This run uses the ASAP7 PDK with modified .lib files. The gates' delay, capacitance and power values were changed, so the results differ from those of the original ASAP7. The other PDK files (.lef, .gds, wire RC) are unchanged.

$ cat src/rtl/rst_sequencer.sv
// Releases NUM_STAGES downstream domain resets one by one, in index order. Each release
// follows a settle delay and waits on the ack of the stage released before it.
// Optional ack timeout is enabled by defining RSTSEQ_ACK_TIMEOUT_EN.
module rst_sequencer #(
  parameter int NUM_STAGES  = 4,
  parameter int STAGE_DLY   = 16,
  parameter int ACK_TIMEOUT = 64,
  parameter int STG_W       = (NUM_STAGES > 1) ? $clog2(NUM_STAGES) : 1
) (
  input  logic                  clk,
  input  logic                  rst,
  input  logic                  sw_rst_req,
  input  logic [NUM_STAGES-1:0] stage_ack,
  output logic [NUM_STAGES-1:0] stage_rst_n,
  output logic [STG_W-1:0]      cur_stage,
  output logic                  busy,
  output logic                  seq_done,
  output logic                  timeout_err
);

  if (NUM_STAGES < 1) begin : g_bad_num_stages
    $error("rst_sequencer: NUM_STAGES must be >= 1");
  end
  if (STAGE_DLY < 1) begin : g_bad_stage_dly
    $error("rst_sequencer: STAGE_DLY must be >= 1");
  end
  if (ACK_TIMEOUT < 1) begin : g_bad_ack_timeout
    $error("rst_sequencer: ACK_TIMEOUT must be >= 1");
  end

  localparam int CNT_W = $clog2(STAGE_DLY + 1);
  localparam logic [CNT_W-1:0] CNT_LAST = CNT_W'(STAGE_DLY - 1);
  localparam logic [STG_W-1:0] LAST_IDX = STG_W'(NUM_STAGES - 1);

  typedef enum logic [1:0] {
    HOLD     = 2'd0,
    COUNT    = 2'd1,
    WAIT_ACK = 2'd2,
    DONE     = 2'd3
  } state_e;

  state_e                state_q, state_d;
  logic [CNT_W-1:0]      cnt_q, cnt_d;
  logic [STG_W-1:0]      idx_q, idx_d;
  logic [NUM_STAGES-1:0] stage_rst_n_q, stage_rst_n_d;
  logic                  busy_q, busy_d;
  logic                  seq_done_q, seq_done_d;
  logic                  advance;

`ifdef RSTSEQ_ACK_TIMEOUT_EN
  localparam int TMO_W = $clog2(ACK_TIMEOUT + 1);
  localparam logic [TMO_W-1:0] TMO_LAST = TMO_W'(ACK_TIMEOUT - 1);

  logic [TMO_W-1:0] tmo_cnt_q, tmo_cnt_d;
  logic             timeout_err_q, timeout_err_d;
`endif

  // A software request restarts from HOLD exactly like power-on; it is ignored while
  // already in HOLD since the next edge starts counting anyway.
  always_comb begin
    state_d       = state_q;
    cnt_d         = cnt_q;
    idx_d         = idx_q;
    stage_rst_n_d = stage_rst_n_q;
    busy_d        = busy_q;
    seq_done_d    = seq_done_q;
    advance       = 1'b0;
`ifdef RSTSEQ_ACK_TIMEOUT_EN
    tmo_cnt_d     = tmo_cnt_q;
    timeout_err_d = timeout_err_q;
`endif

    if (sw_rst_req && (state_q != HOLD)) begin
      state_d       = HOLD;
      cnt_d         = '0;
      idx_d         = '0;
      stage_rst_n_d = '0;
      busy_d        = 1'b1;
      seq_done_d    = 1'b0;
`ifdef RSTSEQ_ACK_TIMEOUT_EN
      tmo_cnt_d     = '0;
      timeout_err_d = 1'b0;
`endif
    end else begin
      case (state_q)
        HOLD: begin
          state_d = COUNT;
          cnt_d   = '0;
        end

        COUNT: begin
          if (cnt_q == CNT_LAST) begin
            stage_rst_n_d[idx_q] = 1'b1;
            state_d              = WAIT_ACK;
            cnt_d                = '0;
`ifdef RSTSEQ_ACK_TIMEOUT_EN
            tmo_cnt_d            = '0;
`endif
          end else begin
            cnt_d = cnt_q + 1'b1;
          end
        end

        WAIT_ACK: begin
          advance = stage_ack[idx_q];
`ifdef RSTSEQ_ACK_TIMEOUT_EN
          // A real ack on the expiry edge wins, so the error flag is only set when the
          // domain genuinely never answered.
          if (!stage_ack[idx_q]) begin
            if (tmo_cnt_q == TMO_LAST) begin
              advance       = 1'b1;
              timeout_err_d = 1'b1;
            end else begin
              tmo_cnt_d = tmo_cnt_q + 1'b1;
            end
          end
`endif
          if (advance) begin
            if (idx_q == LAST_IDX) begin
              state_d       = DONE;
              busy_d        = 1'b0;
              seq_done_d    = 1'b1;
              stage_rst_n_d = '1;
            end else begin
              idx_d   = idx_q + 1'b1;
              cnt_d   = '0;
              state_d = COUNT;
            end
          end
        end

        DONE: begin
          busy_d        = 1'b0;
          seq_done_d    = 1'b1;
          stage_rst_n_d = '1;
        end

        default: begin
          state_d = HOLD;
        end
      endcase
    end
  end

  always_ff @(posedge clk) begin
    if (!rst) begin
      state_q       <= HOLD;
      cnt_q         <= '0;
      idx_q         <= '0;
      stage_rst_n_q <= '0;
      busy_q        <= 1'b1;
      seq_done_q    <= 1'b0;
    end else begin
      state_q       <= state_d;
      cnt_q         <= cnt_d;
      idx_q         <= idx_d;
      stage_rst_n_q <= stage_rst_n_d;
      busy_q        <= busy_d;
      seq_done_q    <= seq_done_d;
    end
  end

`ifdef RSTSEQ_ACK_TIMEOUT_EN
  always_ff @(posedge clk) begin
    if (!rst) begin
      tmo_cnt_q     <= '0;
      timeout_err_q <= 1'b0;
    end else begin
      tmo_cnt_q     <= tmo_cnt_d;
      timeout_err_q <= timeout_err_d;
    end
  end

  assign timeout_err = timeout_err_q;
`else
  assign timeout_err = 1'b0;
`endif

  assign stage_rst_n = stage_rst_n_q;
  assign cur_stage   = idx_q;
  assign busy        = busy_q;
  assign seq_done    = seq_done_q;

endmodule

$ cat config.mk
export PLATFORM = asap7
export DESIGN_NAME = rst_sequencer
export DESIGN_NICKNAME = d
export VERILOG_FILES = /design/src/rtl/rst_sequencer.sv
export SDC_FILE = /design/constraint.sdc
export NUM_CORES = 1
export LEC_CHECK = 0
export BUFFER_PORTS_ARGS = -buffer_cell BUFx2_ASAP7_75t_R
export CAP_MARGIN = 20
export CORE_MARGIN = 1.2
export CORE_UTILIZATION = 46
export CORNER = TC
export DETAILED_ROUTE_END_ITERATION = 10
export PLACE_DENSITY_LB_ADDON = 0.15
export SLEW_MARGIN = 20
export SYNTH_ARGS = -nofsm -noshare
export SYNTH_HDL_FRONTEND = slang
export SYNTH_SLANG_ARGS = --single-unit
export TC_NLDM_LIB_FILES = /design/modified/asap7sc7p5t_AO_RVT_TT_nldm_211120.lib /design/modified/asap7sc7p5t_INVBUF_RVT_TT_nldm_220122.lib /design/modified/asap7sc7p5t_OA_RVT_TT_nldm_211120.lib /design/modified/asap7sc7p5t_SIMPLE_RVT_TT_nldm_211120.lib /design/modified/asap7sc7p5t_SEQ_RVT_TT_nldm_220123.lib
export TNS_END_PERCENT = 10
$ cat constraint.sdc
# times in ps, capacitances in fF
create_clock -name clk -period 185 [get_ports clk]
set_clock_uncertainty 5 [all_clocks]
set_input_delay 37 -clock clk [delete_from_list [all_inputs] [get_ports clk]]
set_output_delay 37 -clock clk [all_outputs]
set_load 2 [all_outputs]
$ cat asap7_excerpts/config.mk
# From asap7/config.mk (excerpt)
# The design's config.mk overrides what is set with ?=.
export DONT_USE_CELLS          = *x1p*_ASAP7* *xp*_ASAP7*
export DONT_USE_CELLS          += SDF* ICG*
export IO_PLACER_H             ?= M4
export IO_PLACER_V             ?= M5
export MIN_ROUTING_LAYER       ?= M2
export MIN_CLK_ROUTING_LAYER   ?= M4
export MAX_ROUTING_LAYER       ?= M7
$ cat asap7_excerpts/tech.lef
# From asap7/lef/asap7_tech_1x_201209.lef (excerpt)
LAYER M2
  TYPE ROUTING ;
  DIRECTION HORIZONTAL ;
  WIDTH 0.018 ;
  PITCH 0.045 0.036 ;
END M2
LAYER M3
  TYPE ROUTING ;
  DIRECTION VERTICAL ;
  PITCH 0.036 ;
  WIDTH 0.018 ;
END M3
LAYER M4
  TYPE ROUTING ;
  DIRECTION HORIZONTAL ;
  PITCH 0.048 ;
  WIDTH 0.024 ;
END M4
LAYER M5
  TYPE ROUTING ;
  DIRECTION VERTICAL ;
  PITCH 0.048 ;
  WIDTH 0.024 ;
END M5
LAYER M6
  TYPE ROUTING ;
  DIRECTION HORIZONTAL ;
  PITCH 0.064 ;
  WIDTH 0.032 ;
END M6
LAYER M7
  TYPE ROUTING ;
  DIRECTION VERTICAL ;
  PITCH 0.064 ;
  WIDTH 0.032 ;
  TYPE ROUTING ;
  DIRECTION VERTICAL ;
END M7
# From asap7/lef/asap7sc7p5t_28_R_1x_220121a.lef (excerpt)
SITE asap7sc7p5t
  CLASS CORE ;
  SIZE 0.054 BY 0.270 ;
END asap7sc7p5t
$ cat asap7_excerpts/setRC.tcl
# From asap7/setRC.tcl (excerpt)
# kohm/um and fF/um, for estimates until the routed wires are extracted.
set_layer_rc -layer M2 -resistance 4.62311E-02 -capacitance 1.84542E-01
set_layer_rc -layer M3 -resistance 3.63251E-02 -capacitance 1.53955E-01
set_layer_rc -layer M4 -resistance 2.03083E-02 -capacitance 1.89434E-01
set_layer_rc -layer M5 -resistance 1.93005E-02 -capacitance 1.71593E-01
set_layer_rc -layer M6 -resistance 1.18619E-02 -capacitance 1.76146E-01
set_layer_rc -layer M7 -resistance 1.25311E-02 -capacitance 1.47030E-01
set_wire_rc -signal -resistance 3.23151E-02 -capacitance 1.73323E-01
set_wire_rc -clock -resistance 5.13971E-02 -capacitance 1.44549E-01
$ cat asap7_excerpts/modified/cells.lib
/* Modified .lib (not the original ASAP7 values) */
/* Excerpt of the modified library that the flow read. It holds, for a selection of cell families,
   the type with the most instances after synthesis. Some cells of the worst setup path after
   synthesis are included. Some of that path's arcs have their delay table, with only the index
   points near the path's slews and loads. The other tables are samples, cut to their first index
   points. Units and nominal conditions, the same in each file, are given once. Other cells,
   attributes and tables are omitted. */
/* /design/modified/asap7sc7p5t_AO_RVT_TT_nldm_211120.lib (modified) */
library (asap7sc7p5t_AO_RVT_TT_nldm_211120) {
  delay_model : table_lookup;
  capacitive_load_unit (1,ff);
  leakage_power_unit : "1pW";
  time_unit : "1ps";
  voltage_unit : "1V";
  nom_voltage : 0.7;
  lu_table_template (delay_template_7x7_x1) {
    variable_1 : input_net_transition;
    variable_2 : total_output_net_capacitance;
  }
  power_lut_template (power_template_7x7_x1) {
    variable_1 : input_transition_time;
    variable_2 : total_output_net_capacitance;
  }
  cell (AOI21x1_ASAP7_75t_R) {
    area : 0.11664;
    leakage_power () {
      value : 126.959;
    }
    pin (Y) {
      direction : output;
      function : "(!A1 * !B) + (!A2 * !B)";
      timing () {
        related_pin : "A1";
        timing_sense : negative_unate;
        timing_type : combinational;
        cell_rise (delay_template_7x7_x1) {
          index_1 ("5, 10, 20");
          index_2 ("0.36, 0.72, 1.44");
          values ( \
            "7.48383, 8.8834, 11.5727", \
            "8.62616, 10.0125, 12.7178", \
            "10.3306, 11.9994, 15.0058" \
          );
        }
      }
      internal_power () {
        related_pin : "B";
        when : "(!A1 * !A2)";
        rise_power (power_template_7x7_x1) {
          index_1 ("5, 10, 20");
          index_2 ("0.36, 0.72");
          values ( \
            "0.492095, 0.499752", \
            "0.480949, 0.490473", \
            "0.480441, 0.480323" \
          );
        }
      }
    }
    pin (A1) {
      direction : input;
      capacitance : 1.05689;
    }
    pin (A2) {
      direction : input;
      capacitance : 0.915125;
    }
    pin (B) {
      direction : input;
      capacitance : 1.07765;
    }
  }
}
/* /design/modified/asap7sc7p5t_INVBUF_RVT_TT_nldm_220122.lib (modified) */
library (asap7sc7p5t_INVBUF_RVT_TT_nldm_211120) {
  lu_table_template (delay_template_7x7_x1) {
    variable_1 : input_net_transition;
    variable_2 : total_output_net_capacitance;
  }
  cell (BUFx3_ASAP7_75t_R) {
    area : 0.08748;
    leakage_power () {
      value : 184.172;
    }
    pin (Y) {
      direction : output;
      function : "A";
      timing () {
        related_pin : "A";
        timing_sense : positive_unate;
        timing_type : combinational;
        cell_rise (delay_template_7x7_x1) {
          index_1 ("5, 10");
          index_2 ("1.44, 2.88");
          values ( \
            "13.4956, 15.6138", \
            "15.055, 17.1627" \
          );
        }
      }
    }
    pin (A) {
      direction : input;
      capacitance : 0.635886;
    }
  }
  cell (INVx1_ASAP7_75t_R) {
    area : 0.04374;
    leakage_power () {
      value : 42.9734;
    }
    pin (Y) {
      direction : output;
      function : "!A";
      timing () {
        related_pin : "A";
        timing_sense : negative_unate;
        timing_type : combinational;
        cell_rise (delay_template_7x7_x1) {
          index_1 ("5, 10, 20");
          index_2 ("0.72, 1.44, 2.88");
          values ( \
            "5.94015, 8.46348, 13.3949", \
            "7.48145, 9.98967, 14.8891", \
            "9.97015, 13.131, 18.2016" \
          );
        }
      }
    }
    pin (A) {
      direction : input;
      capacitance : 0.52074;
    }
  }
}
/* /design/modified/asap7sc7p5t_OA_RVT_TT_nldm_211120.lib (modified) */
library (asap7sc7p5t_OA_RVT_TT_nldm_211120) {
  lu_table_template (delay_template_7x7_x1) {
    variable_1 : input_net_transition;
    variable_2 : total_output_net_capacitance;
  }
  power_lut_template (power_template_7x7_x1) {
    variable_1 : input_transition_time;
    variable_2 : total_output_net_capacitance;
  }
  cell (OA211x2_ASAP7_75t_R) {
    area : 0.11664;
    pin (Y) {
      direction : output;
      function : "(A1 * B * C) + (A2 * B * C)";
      timing () {
        related_pin : "A1";
        timing_sense : positive_unate;
        timing_type : combinational;
        cell_rise (delay_template_7x7_x1) {
          index_1 ("5, 10");
          index_2 ("1.44, 2.88, 5.76");
          values ( \
            "16.1505, 18.7208, 23.0121", \
            "17.0155, 19.589, 23.8753" \
          );
        }
      }
    }
    pin (A1) {
      direction : input;
      capacitance : 0.346545;
    }
    pin (A2) {
      direction : input;
      capacitance : 0.367005;
    }
    pin (B) {
      direction : input;
      capacitance : 0.279607;
    }
    pin (C) {
      direction : input;
      capacitance : 0.287162;
    }
  }
  cell (OA21x2_ASAP7_75t_R) {
    area : 0.10206;
    leakage_power () {
      value : 99.5803;
    }
    pin (Y) {
      direction : output;
      function : "(A1 * B) + (A2 * B)";
      internal_power () {
        related_pin : "B";
        when : "(!A1 * A2)";
        rise_power (power_template_7x7_x1) {
          index_1 ("5, 10, 20");
          index_2 ("1.44, 2.88, 5.76");
          values ( \
            "0.224838, 0.235703, 0.246727", \
            "0.220045, 0.230582, 0.241888", \
            "0.214628, 0.219506, 0.231785" \
          );
        }
      }
    }
    pin (A1) {
      direction : input;
      capacitance : 0.393826;
    }
    pin (A2) {
      direction : input;
      capacitance : 0.415273;
    }
    pin (B) {
      direction : input;
      capacitance : 0.406584;
    }
  }
  cell (OA31x2_ASAP7_75t_R) {
    area : 0.2187;
    pin (Y) {
      direction : output;
      function : "(A1 * B1) + (A2 * B1) + (A3 * B1)";
      timing () {
        related_pin : "A3";
        timing_sense : positive_unate;
        timing_type : combinational;
        cell_rise (delay_template_7x7_x1) {
          index_1 ("10, 20, 40");
          index_2 ("1.44, 2.88");
          values ( \
            "16.3792, 18.8103", \
            "18.2256, 20.6327", \
            "21.8012, 24.231" \
          );
        }
      }
    }
    pin (A1) {
      direction : input;
      capacitance : 0.626047;
    }
    pin (A2) {
      direction : input;
      capacitance : 0.629285;
    }
    pin (A3) {
      direction : input;
      capacitance : 0.755184;
    }
    pin (B1) {
      direction : input;
      capacitance : 0.356278;
    }
  }
}
/* /design/modified/asap7sc7p5t_SIMPLE_RVT_TT_nldm_211120.lib (modified) */
library (asap7sc7p5t_SIMPLE_RVT_TT_nldm_211120) {
  lu_table_template (delay_template_7x7_x1) {
    variable_1 : input_net_transition;
    variable_2 : total_output_net_capacitance;
  }
  cell (AND2x4_ASAP7_75t_R) {
    area : 0.1458;
    pin (Y) {
      direction : output;
      function : "(A * B)";
      timing () {
        related_pin : "A";
        timing_sense : positive_unate;
        timing_type : combinational;
        cell_fall (delay_template_7x7_x1) {
          index_1 ("40, 80");
          index_2 ("2.88, 5.76, 11.52");
          values ( \
            "30.8167, 33.8578, 39.101", \
            "40.1417, 43.5068, 48.9446" \
          );
        }
      }
    }
    pin (A) {
      direction : input;
      capacitance : 1.10465;
    }
    pin (B) {
      direction : input;
      capacitance : 1.06533;
    }
  }
  cell (AND3x1_ASAP7_75t_R) {
    area : 0.08748;
    leakage_power () {
      value : 102.775;
    }
    pin (Y) {
      direction : output;
      function : "(A * B * C)";
    }
    pin (A) {
      direction : input;
      capacitance : 0.636935;
    }
    pin (B) {
      direction : input;
      capacitance : 0.597256;
    }
    pin (C) {
      direction : input;
      capacitance : 0.596473;
    }
  }
  cell (NAND2x1_ASAP7_75t_R) {
    area : 0.08748;
    leakage_power () {
      value : 91.2355;
    }
    pin (Y) {
      direction : output;
      function : "(!A) + (!B)";
      timing () {
        related_pin : "A";
        timing_sense : negative_unate;
        timing_type : combinational;
        cell_rise (delay_template_7x7_x1) {
          index_1 ("5, 10");
          index_2 ("0.72, 1.44");
          values ( \
            "5.81118, 7.47113", \
            "6.7718, 8.48624" \
          );
        }
      }
    }
    pin (A) {
      direction : input;
      capacitance : 0.851557;
    }
    pin (B) {
      direction : input;
      capacitance : 0.851685;
    }
  }
  cell (NOR2x1_ASAP7_75t_R) {
    area : 0.08748;
    leakage_power () {
      value : 76.3184;
    }
    pin (Y) {
      direction : output;
      function : "(!A * !B)";
      timing () {
        related_pin : "B";
        timing_sense : negative_unate;
        timing_type : combinational;
        cell_rise (delay_template_7x7_x1) {
          index_1 ("5, 10");
          index_2 ("1.44, 2.88, 5.76");
          values ( \
            "10.4931, 15.8556, 26.3625", \
            "11.9656, 17.2701, 27.8313" \
          );
        }
      }
    }
    pin (A) {
      direction : input;
      capacitance : 0.901224;
    }
    pin (B) {
      direction : input;
      capacitance : 0.915462;
    }
  }
  cell (OR3x1_ASAP7_75t_R) {
    area : 0.08748;
    leakage_power () {
      value : 45.4418;
    }
    pin (Y) {
      direction : output;
      function : "(A) + (B) + (C)";
      timing () {
        related_pin : "A";
        timing_sense : positive_unate;
        timing_type : combinational;
        cell_rise (delay_template_7x7_x1) {
          index_1 ("5, 10");
          index_2 ("0.72, 1.44, 2.88");
          values ( \
            "8.7811, 10.8009, 14.6393", \
            "9.88706, 11.903, 15.7475" \
          );
        }
      }
    }
    pin (A) {
      direction : input;
      capacitance : 0.502783;
    }
    pin (B) {
      direction : input;
      capacitance : 0.470103;
    }
    pin (C) {
      direction : input;
      capacitance : 0.470346;
    }
  }
  cell (TIELOx1_ASAP7_75t_R) {
    area : 0.04374;
    leakage_power () {
      value : 1.63903;
    }
    pin (L) {
      direction : output;
      function : "0";
    }
  }
}
/* /design/modified/asap7sc7p5t_SEQ_RVT_TT_nldm_220123.lib (modified) */
library (asap7sc7p5t_SEQ_RVT_TT_nldm_220123) {
  lu_table_template (delay_template_7x7) {
    variable_1 : input_net_transition;
    variable_2 : total_output_net_capacitance;
  }
  power_lut_template (passive_power_template_7x1) {
    variable_1 : input_transition_time;
  }
  cell (DFFHQNx1_ASAP7_75t_R) {
    area : 0.2916;
    leakage_power () {
      value : 158.519;
    }
    pin (QN) {
      direction : output;
      function : "IQN";
      timing () {
        related_pin : "CLK";
        timing_sense : non_unate;
        timing_type : rising_edge;
        cell_fall (delay_template_7x7) {
          index_1 ("5, 10");
          index_2 ("5.76, 11.52, 23.04");
          values ( \
            "74.9398, 96.6029, 136.663", \
            "76.7653, 98.4231, 138.501" \
          );
        }
      }
    }
    pin (CLK) {
      direction : input;
      capacitance : 0.346557;
      internal_power () {
        when : "(!D * !QN)";
        fall_power (passive_power_template_7x1) {
          index_1 ("5, 10, 20");
          values ( \
            "0.654174, 0.650262, 0.643537" \
          );
        }
      }
    }
    pin (D) {
      direction : input;
      capacitance : 0.40794;
    }
    ff (IQN,IQNN) {
      clocked_on : "CLK";
      next_state : "!D";
    }
  }
}
# results with the modified .lib
; Yosys cells after proc, flatten, opt, wreduce, memory -nomap -nowiden
; Index checks and enable logic that the tools add are counted.
[word_totals]
register_bits = 15
word_cells = 57
[op_classes]
addsub = 2
order_cmp = 2
eq_ne = 9
mux = 22
bitwise = 3
n_reduce_logical = 13
[ops]
columns = operator, count
row1 = $mux 5, 3
row2 = $pmux 5 s3, 1
row3 = $mux 4, 3
row4 = $pmux 4 s3, 1
row5 = $reduce_and 3->1, 4
row6 = $ne 2x2->1 const B, 4
row7 = $eq 2x2->1 const B, 3
row8 = $mux 1, 6
row9 = $mux 2, 3
row10 = $pmux 2 s3, 1
row11 = $reduce_bool 3->1, 2
row12 = $add 5x1->5 const B, 1
row13 = $eq 5x4->1 const B, 1
row14 = $or 4x4->4, 1
row15 = $pmux 1 s2, 2
row16 = $reduce_and 4->1, 1
row17 = $reduce_bool 2->1, 2
row18 = $lt 2x3->1 const B, 1
row19 = $add 2x1->2 const B, 1
row20 = $bmux 1 s2, 1
row21 = $demux 1 s2, 1
row22 = $eq 2x1->1 const B, 1
row23 = $ge 2x1->1 const B, 1
row24 = $logic_and 1x1->1, 2
row25 = other kinds (3), 4

; Longest topological paths before layout
[depth]
depth_word = 7
depth_mapped = 6
depth_no_buf = 4

; Worst setup path after synthesis
; Ideal clock, no wire load.
[synth_timing]
kind = reg-to-reg
start = register idx_q[1] (netlist: cur_stage[1])
end = register cnt_q[1]
setup_time_ps = 12.2
t_arrival_ps = 166.2
slack_ps = 1.5
stages_incl_launch_ff = 6
path_buffers = 1
synth_period_minus_slack_ps = 183.5
cell_sequence = DFFHQNx1 AND2x4 NOR2x1 OA31x2 OA211x2 BUFx3
[synth_between]
elab_chain_len = 4
word_cells_on_any_way = 6
[synth_rtl]
columns = item, line_no
row1 = "start, declared", 44  ; logic [STG_W-1:0] idx_q, idx_d;
row2 = "start signal, assigned", 156  ; idx_q <= idx_d;
row3 = $bmux 1 s2, 105  ; advance = stage_ack[idx_q];
row4 = $mux 1 (not written as such), 105
row5 = $ne 2x2->1 (no line), --
row6 = $reduce_and 3->1 (no line) *, --
row7 = "end signal, assigned", 155  ; cnt_q <= cnt_d;
row8 = "end, declared", 43  ; logic [CNT_W-1:0] cnt_q, cnt_d;
; Every way passes the cells marked *; elsewhere a longest branch is shown, timed or not. The select of a mux whose other input is x is not followed.
; A chain may end at the register's enable or synchronous reset.

; Final worst setup path
[layout_timing]
start = register idx_q[1] (netlist: cur_stage[1])
end = register idx_q[0] (netlist: cur_stage[0])
[layout_between]
elab_chain_len = 3
word_cells_on_any_way = 5
[layout_rtl]
columns = item, line_no
row1 = $bmux 1 s2 / $eq 2x2->1 (equally long branches), "105, 119"
row2 = $mux 1 (not written as such) / $not 1->1 (equally long branches), --
row3 = $reduce_and 3->1 (no line) *, --
; Marks and branches as above.

; The excerpt's cells in the synthesized netlist
[synth_cell_usage]
columns = lib_cell, count, area_um2
row1 = DFFHQNx1, 15, 4.374
row2 = INVx1, 12, 0.525
row3 = OA21x2, 9, 0.919
row4 = BUFx3, 6, 0.525
row5 = AOI21x1, 5, 0.583
row6 = OA211x2, 5, 0.583
row7 = NOR2x1, 5, 0.437
row8 = OR3x1, 5, 0.437
row9 = AND3x1, 4, 0.350
row10 = OA31x2, 3, 0.656
row11 = NAND2x1, 3, 0.262
row12 = AND2x4, 1, 0.146
row13 = TIELOx1, 1, 0.044
row14 = types not in the excerpt (11), 26, 2.712
row15 = all cells, 100, 12.553

; Slew, load and delay along the worst setup path after synthesis
; Ideal clock, no wire load.
[synth_path_start]
kind = reg-to-reg
launch_clock_arrival_ps = 0.0
[synth_arcs]
columns = lib_cell, pins, edges, input_slew_ps, load_fF, cell_delay_ps, t_out_ps
row1 = DFFHQNx1, CLK->QN, rise->fall, 0.0, 6.12, 74.5, 74.5
row2 = AND2x4, A->Y, fall->fall, 58.1, 1.75, 33.8, 108.3
row3 = NOR2x1, B->Y, fall->rise, 9.5, 1.54, 12.2, 120.4
row4 = OA31x2, A3->Y, rise->rise, 17.0, 1.56, 17.9, 138.3
row5 = OA211x2, A1->Y, rise->rise, 8.8, 0.64, 15.4, 153.7
row6 = BUFx3, A->Y, rise->rise, 6.9, 0.41, 12.6, 166.2
[synth_path_end]
t_arrival_ps = 166.2
required_time_ps = 167.8
slack_ps = 1.5

# results with the modified .lib
==> flow_summary.yaml <==
clock_network:
  cts-root-buf: "BUFx2_ASAP7_75t_R"
  clockBufferDepth: 2
  numCtsBuffers: 3
  clock_tree_from_tritoncts: "done"
  worst_skew_pair.late_latency_ps: 37
  clkSlewWorstSetupHoldPaths_ps: 20
  cts_hold_buf: 0
  clock_sinks: 15
  h-tree-depth: 1
routing:
  route.antenna.remaining_nets: 0
  drcViolationCount: 0
  detailroute.via_count: 885
  detail_route.first_pass.iterations: 3
  avgViaCountPerCell: 5.60
  total_length_of_routed_wires_um: 215
  detailedRoute.firstIterationViolations: 9
  routedWlPerCell_um: 1.36
finish:
  num_antenna_cells: 0
  utilization_pct: 61.5
  syn_to_final_growth_pct: 22.2
  area_of_the_multi_input_gates_um2: 6.44
  design.final.nets: 130
  final_layout_size_suffix_gt1_share_pct: 46.7
  fill_cells: 157
  sequential_cell_area_um2: 4.37
  finalNonFillerCells: 158
logic_synthesis:
  synth.largest_area_cell: "DFFHQNx1_ASAP7_75t_R"
  yosys-top-cells-area: "DFFHQNx1_ASAP7_75t_R, OA21x2_ASAP7_75t_R, AOI211x1_ASAP7_75t_R"
  synth_warnings: 1
  syn-cell-area_um2: 12.6
  synth-seq-cells: 15
  mappedNetlistNets: 107
  synth_seq_area_share_pct: 34.8
  syn-mean-instance-area_um2: 0.126
  post_synth_num_cell_types: 24
  post-synth-top-area-fraction_pct: 34.8
  synthesis.instances: 100
power_and_ir_drop:
  cell_internal_pwr_w: 0.000154
  p_per_area_nw_per_um2: 12400
  power.combinational.fraction_pct: 12.5
  leakagePower_nw: 11.7
  netSwitchingFraction_pct: 19.0
  sequentialPowerShare_pct: 58.5
  worst_ir_drop_vdd_uv: 4880
  switching_power_w: 0.0000362
  power.total_w: 0.000190
  clk_pwr_share_pct: 29.0
critical_path:
  crit_fanout: 5
  critPathCaptureType: "flop"
  cp_data_arrival_time_ps: 200
  critical_path_class: "flop to flop"
  cp-start-kind: "flop"
  cp_data_required_time_ps: 205
floorplanning:
  design.die.area_um2: 58.1
  die_width_um: 7.62
  placementRows: 18
  initial_core_util_pct: 50.3
  core_um2: 24.9
  die_y_um: 7.62
  num_io_pins: 16
timing:
  worst_slew_pin_slew_ps: 57.4
  min_period_over_period_pct: 97.4
  timing_max_transition_violations_final: 0
  hold_violations: 0
  timing.final.setup_violations: 0
  slew-limit-headroom_pct: 82.1
  post-route-min-period_ps: 180
  rsz0062_at_grt: "yes"
  max_freq_mhz: 5550
global_routing:
  grt_pass1_wl_um: 363
  gr-usage-all-layers_pct: 4.88
  grt_overflow: 0
  first_global_vias: 857
  grt_start_max_net_pins: 9
outcome:
  status: "complete, no violations"
placement:
  gpl.final_weighted_congestion: 0.458
  detailedPlacementHpwl_um: 166
  portBuffers: 14
  post-place-cells: 149
worst_hold_path:
  hold_path_class: "input pin to flop"
flow_run:
  drv_cap: 0
## layout make-up
class	instances	share of cell area (%)
clock inverters	1	0.285
repair buffers	29	15.9
well taps	36	6.84
inverters	15	4.75
flip-flops and latches	15	28.5
clock buffers	3	1.43
multi-input cells	58	42.0
tie cells	1	0.285
## routing by layer
| layer | GRT usage [%] | vias up | wire, um |
|---|---|---|---|
| M5 | 2.24 | 0 | 7 |
| M4 | 2.12 | 10 | 13 |
| M3 | 8.86 | 38 | 97 |
| M7 | 0 | - | 0 |
| M2 | 10.8 | 461 | 97 |
| M1 | - | 376 | - |
| M6 | 0 | 0 | 0 |
## registers in the layout, indices dropped and copies added, names as in the netlist
name,count
cnt_q,5
stage_rst_n,4
cur_stage,2
state_q,2
busy,1
seq_done,1
## path summary, 6_finish.rpt
path                                    from  slack (ps)            to  cells past startpoint
worst max-delay path            cur_stage[1]           5  cur_stage[0]                      6
worst min-delay path            stage_ack[1]          24  cur_stage[1]                      3
worst max register to register  cur_stage[1]           5  cur_stage[0]                      6
worst min register to register      seq_done          47      seq_done                      1
## timing repair
item | in CTS | in global routing
hold endpoints to repair | 0 | 0
setup buffers | 1 | 4
endpoints found under the setup margin | 2 | 1
gates resized for setup | 2 | 2
## kinds of logic after synthesis
logic type / share of synthesized area (%)
buffers and inverters: 13.5
AOI/OAI and AO/OA: 33.7
and+or+nand+nor: 17.7
other: 0.348
DFF: 34.8
## power groups by stage
stage,logic (W),clock network (W),registers [W]
2_1_floorplan,0.0000154,0,0.000116
6_report,0.0000238,0.0000552,0.000111
5_1_grt,0.0000249,0.0000600,0.000111
4_1_cts,0.0000238,0.0000559,0.000111
3_3_place_gp,0.0000236,0,0.000115
3_5_place_dp,0.0000237,0,0.000115
## critical path, stage by stage, from the launching register on
cell and delay [ps]:
DFFHQNx1_ASAP7_75t_R 55, BUFx3_ASAP7_75t_R 23, BUFx4f_ASAP7_75t_R 18, NAND2x1_ASAP7_75t_R 4, OA211x2_ASAP7_75t_R 24, OR4x1_ASAP7_75t_R 27
AOI211x1_ASAP7_75t_R 12
## metrics by stage
stage	setup TNS, ps	cell area, um^2	setup WS (ps)	hold slack [ps]
2_1_floorplan	0	12.6	1.52	46.0
3_3_place_gp	0	14.5	12.9	47.1
3_5_place_dp	0	14.5	11.1	47.6
4_1_cts	0	14.9	0.124	22.8
5_1_grt	-3.69	15.3	-2.06	21.1
6_report	0	15.3	4.83	24.2
## synth_stat cells
master                count
OA21x2_ASAP7_75t_R        9
OR2x2_ASAP7_75t_R         1
DFFHQNx1_ASAP7_75t_R     15
BUFx3_ASAP7_75t_R         6
INVx4_ASAP7_75t_R         1
OA211x2_ASAP7_75t_R       5
NAND2x1_ASAP7_75t_R       3
AOI21x1_ASAP7_75t_R       5
AND4x2_ASAP7_75t_R        1
AND3x1_ASAP7_75t_R        4
NOR2x1_ASAP7_75t_R        5
BUFx6f_ASAP7_75t_R        1
BUFx2_ASAP7_75t_R         4
OR4x1_ASAP7_75t_R         2
AND2x4_ASAP7_75t_R        1
INVx1_ASAP7_75t_R        12
AOI211x1_ASAP7_75t_R      4
AND2x2_ASAP7_75t_R        2
INVx2_ASAP7_75t_R         2
OAI21x1_ASAP7_75t_R       3
OR3x1_ASAP7_75t_R         5
TIELOx1_ASAP7_75t_R       1
AO21x1_ASAP7_75t_R        5
OA31x2_ASAP7_75t_R        3
## placed cells by master (no fill, tap or decap)
| cell | netlist | layout |
|---|---|---|
| AND3x1_ASAP7_75t_R | 4 | 4 |
| NOR2x1_ASAP7_75t_R | 5 | 5 |
| OR4x1_ASAP7_75t_R | 2 | 2 |
| INVx2_ASAP7_75t_R | 2 | 2 |
| BUFx2_ASAP7_75t_R | 4 | 16 |
| OA211x2_ASAP7_75t_R | 5 | 5 |
| OA31x2_ASAP7_75t_R | 3 | 3 |
| TIELOx1_ASAP7_75t_R | 1 | 1 |
| INVx1_ASAP7_75t_R | 12 | 13 |
| NAND2x1_ASAP7_75t_R | 3 | 3 |
| AOI21x1_ASAP7_75t_R | 5 | 5 |
| OA21x2_ASAP7_75t_R | 9 | 9 |
| AOI211x1_ASAP7_75t_R | 4 | 4 |
| BUFx6f_ASAP7_75t_R | 1 | 1 |
| AND2x4_ASAP7_75t_R | 1 | 1 |
| AND2x2_ASAP7_75t_R | 2 | 2 |
| OR2x2_ASAP7_75t_R | 1 | 1 |
| AO21x1_ASAP7_75t_R | 5 | 5 |
| DFFHQNx1_ASAP7_75t_R | 15 | 15 |
| OAI21x1_ASAP7_75t_R | 3 | 3 |
| BUFx4f_ASAP7_75t_R | 0 | 1 |
| BUFx3_ASAP7_75t_R | 6 | 14 |
| OR3x1_ASAP7_75t_R | 5 | 5 |
| INVx4_ASAP7_75t_R | 1 | 1 |
| AND4x2_ASAP7_75t_R | 1 | 1 |
(Power assumes the default switching activity.)
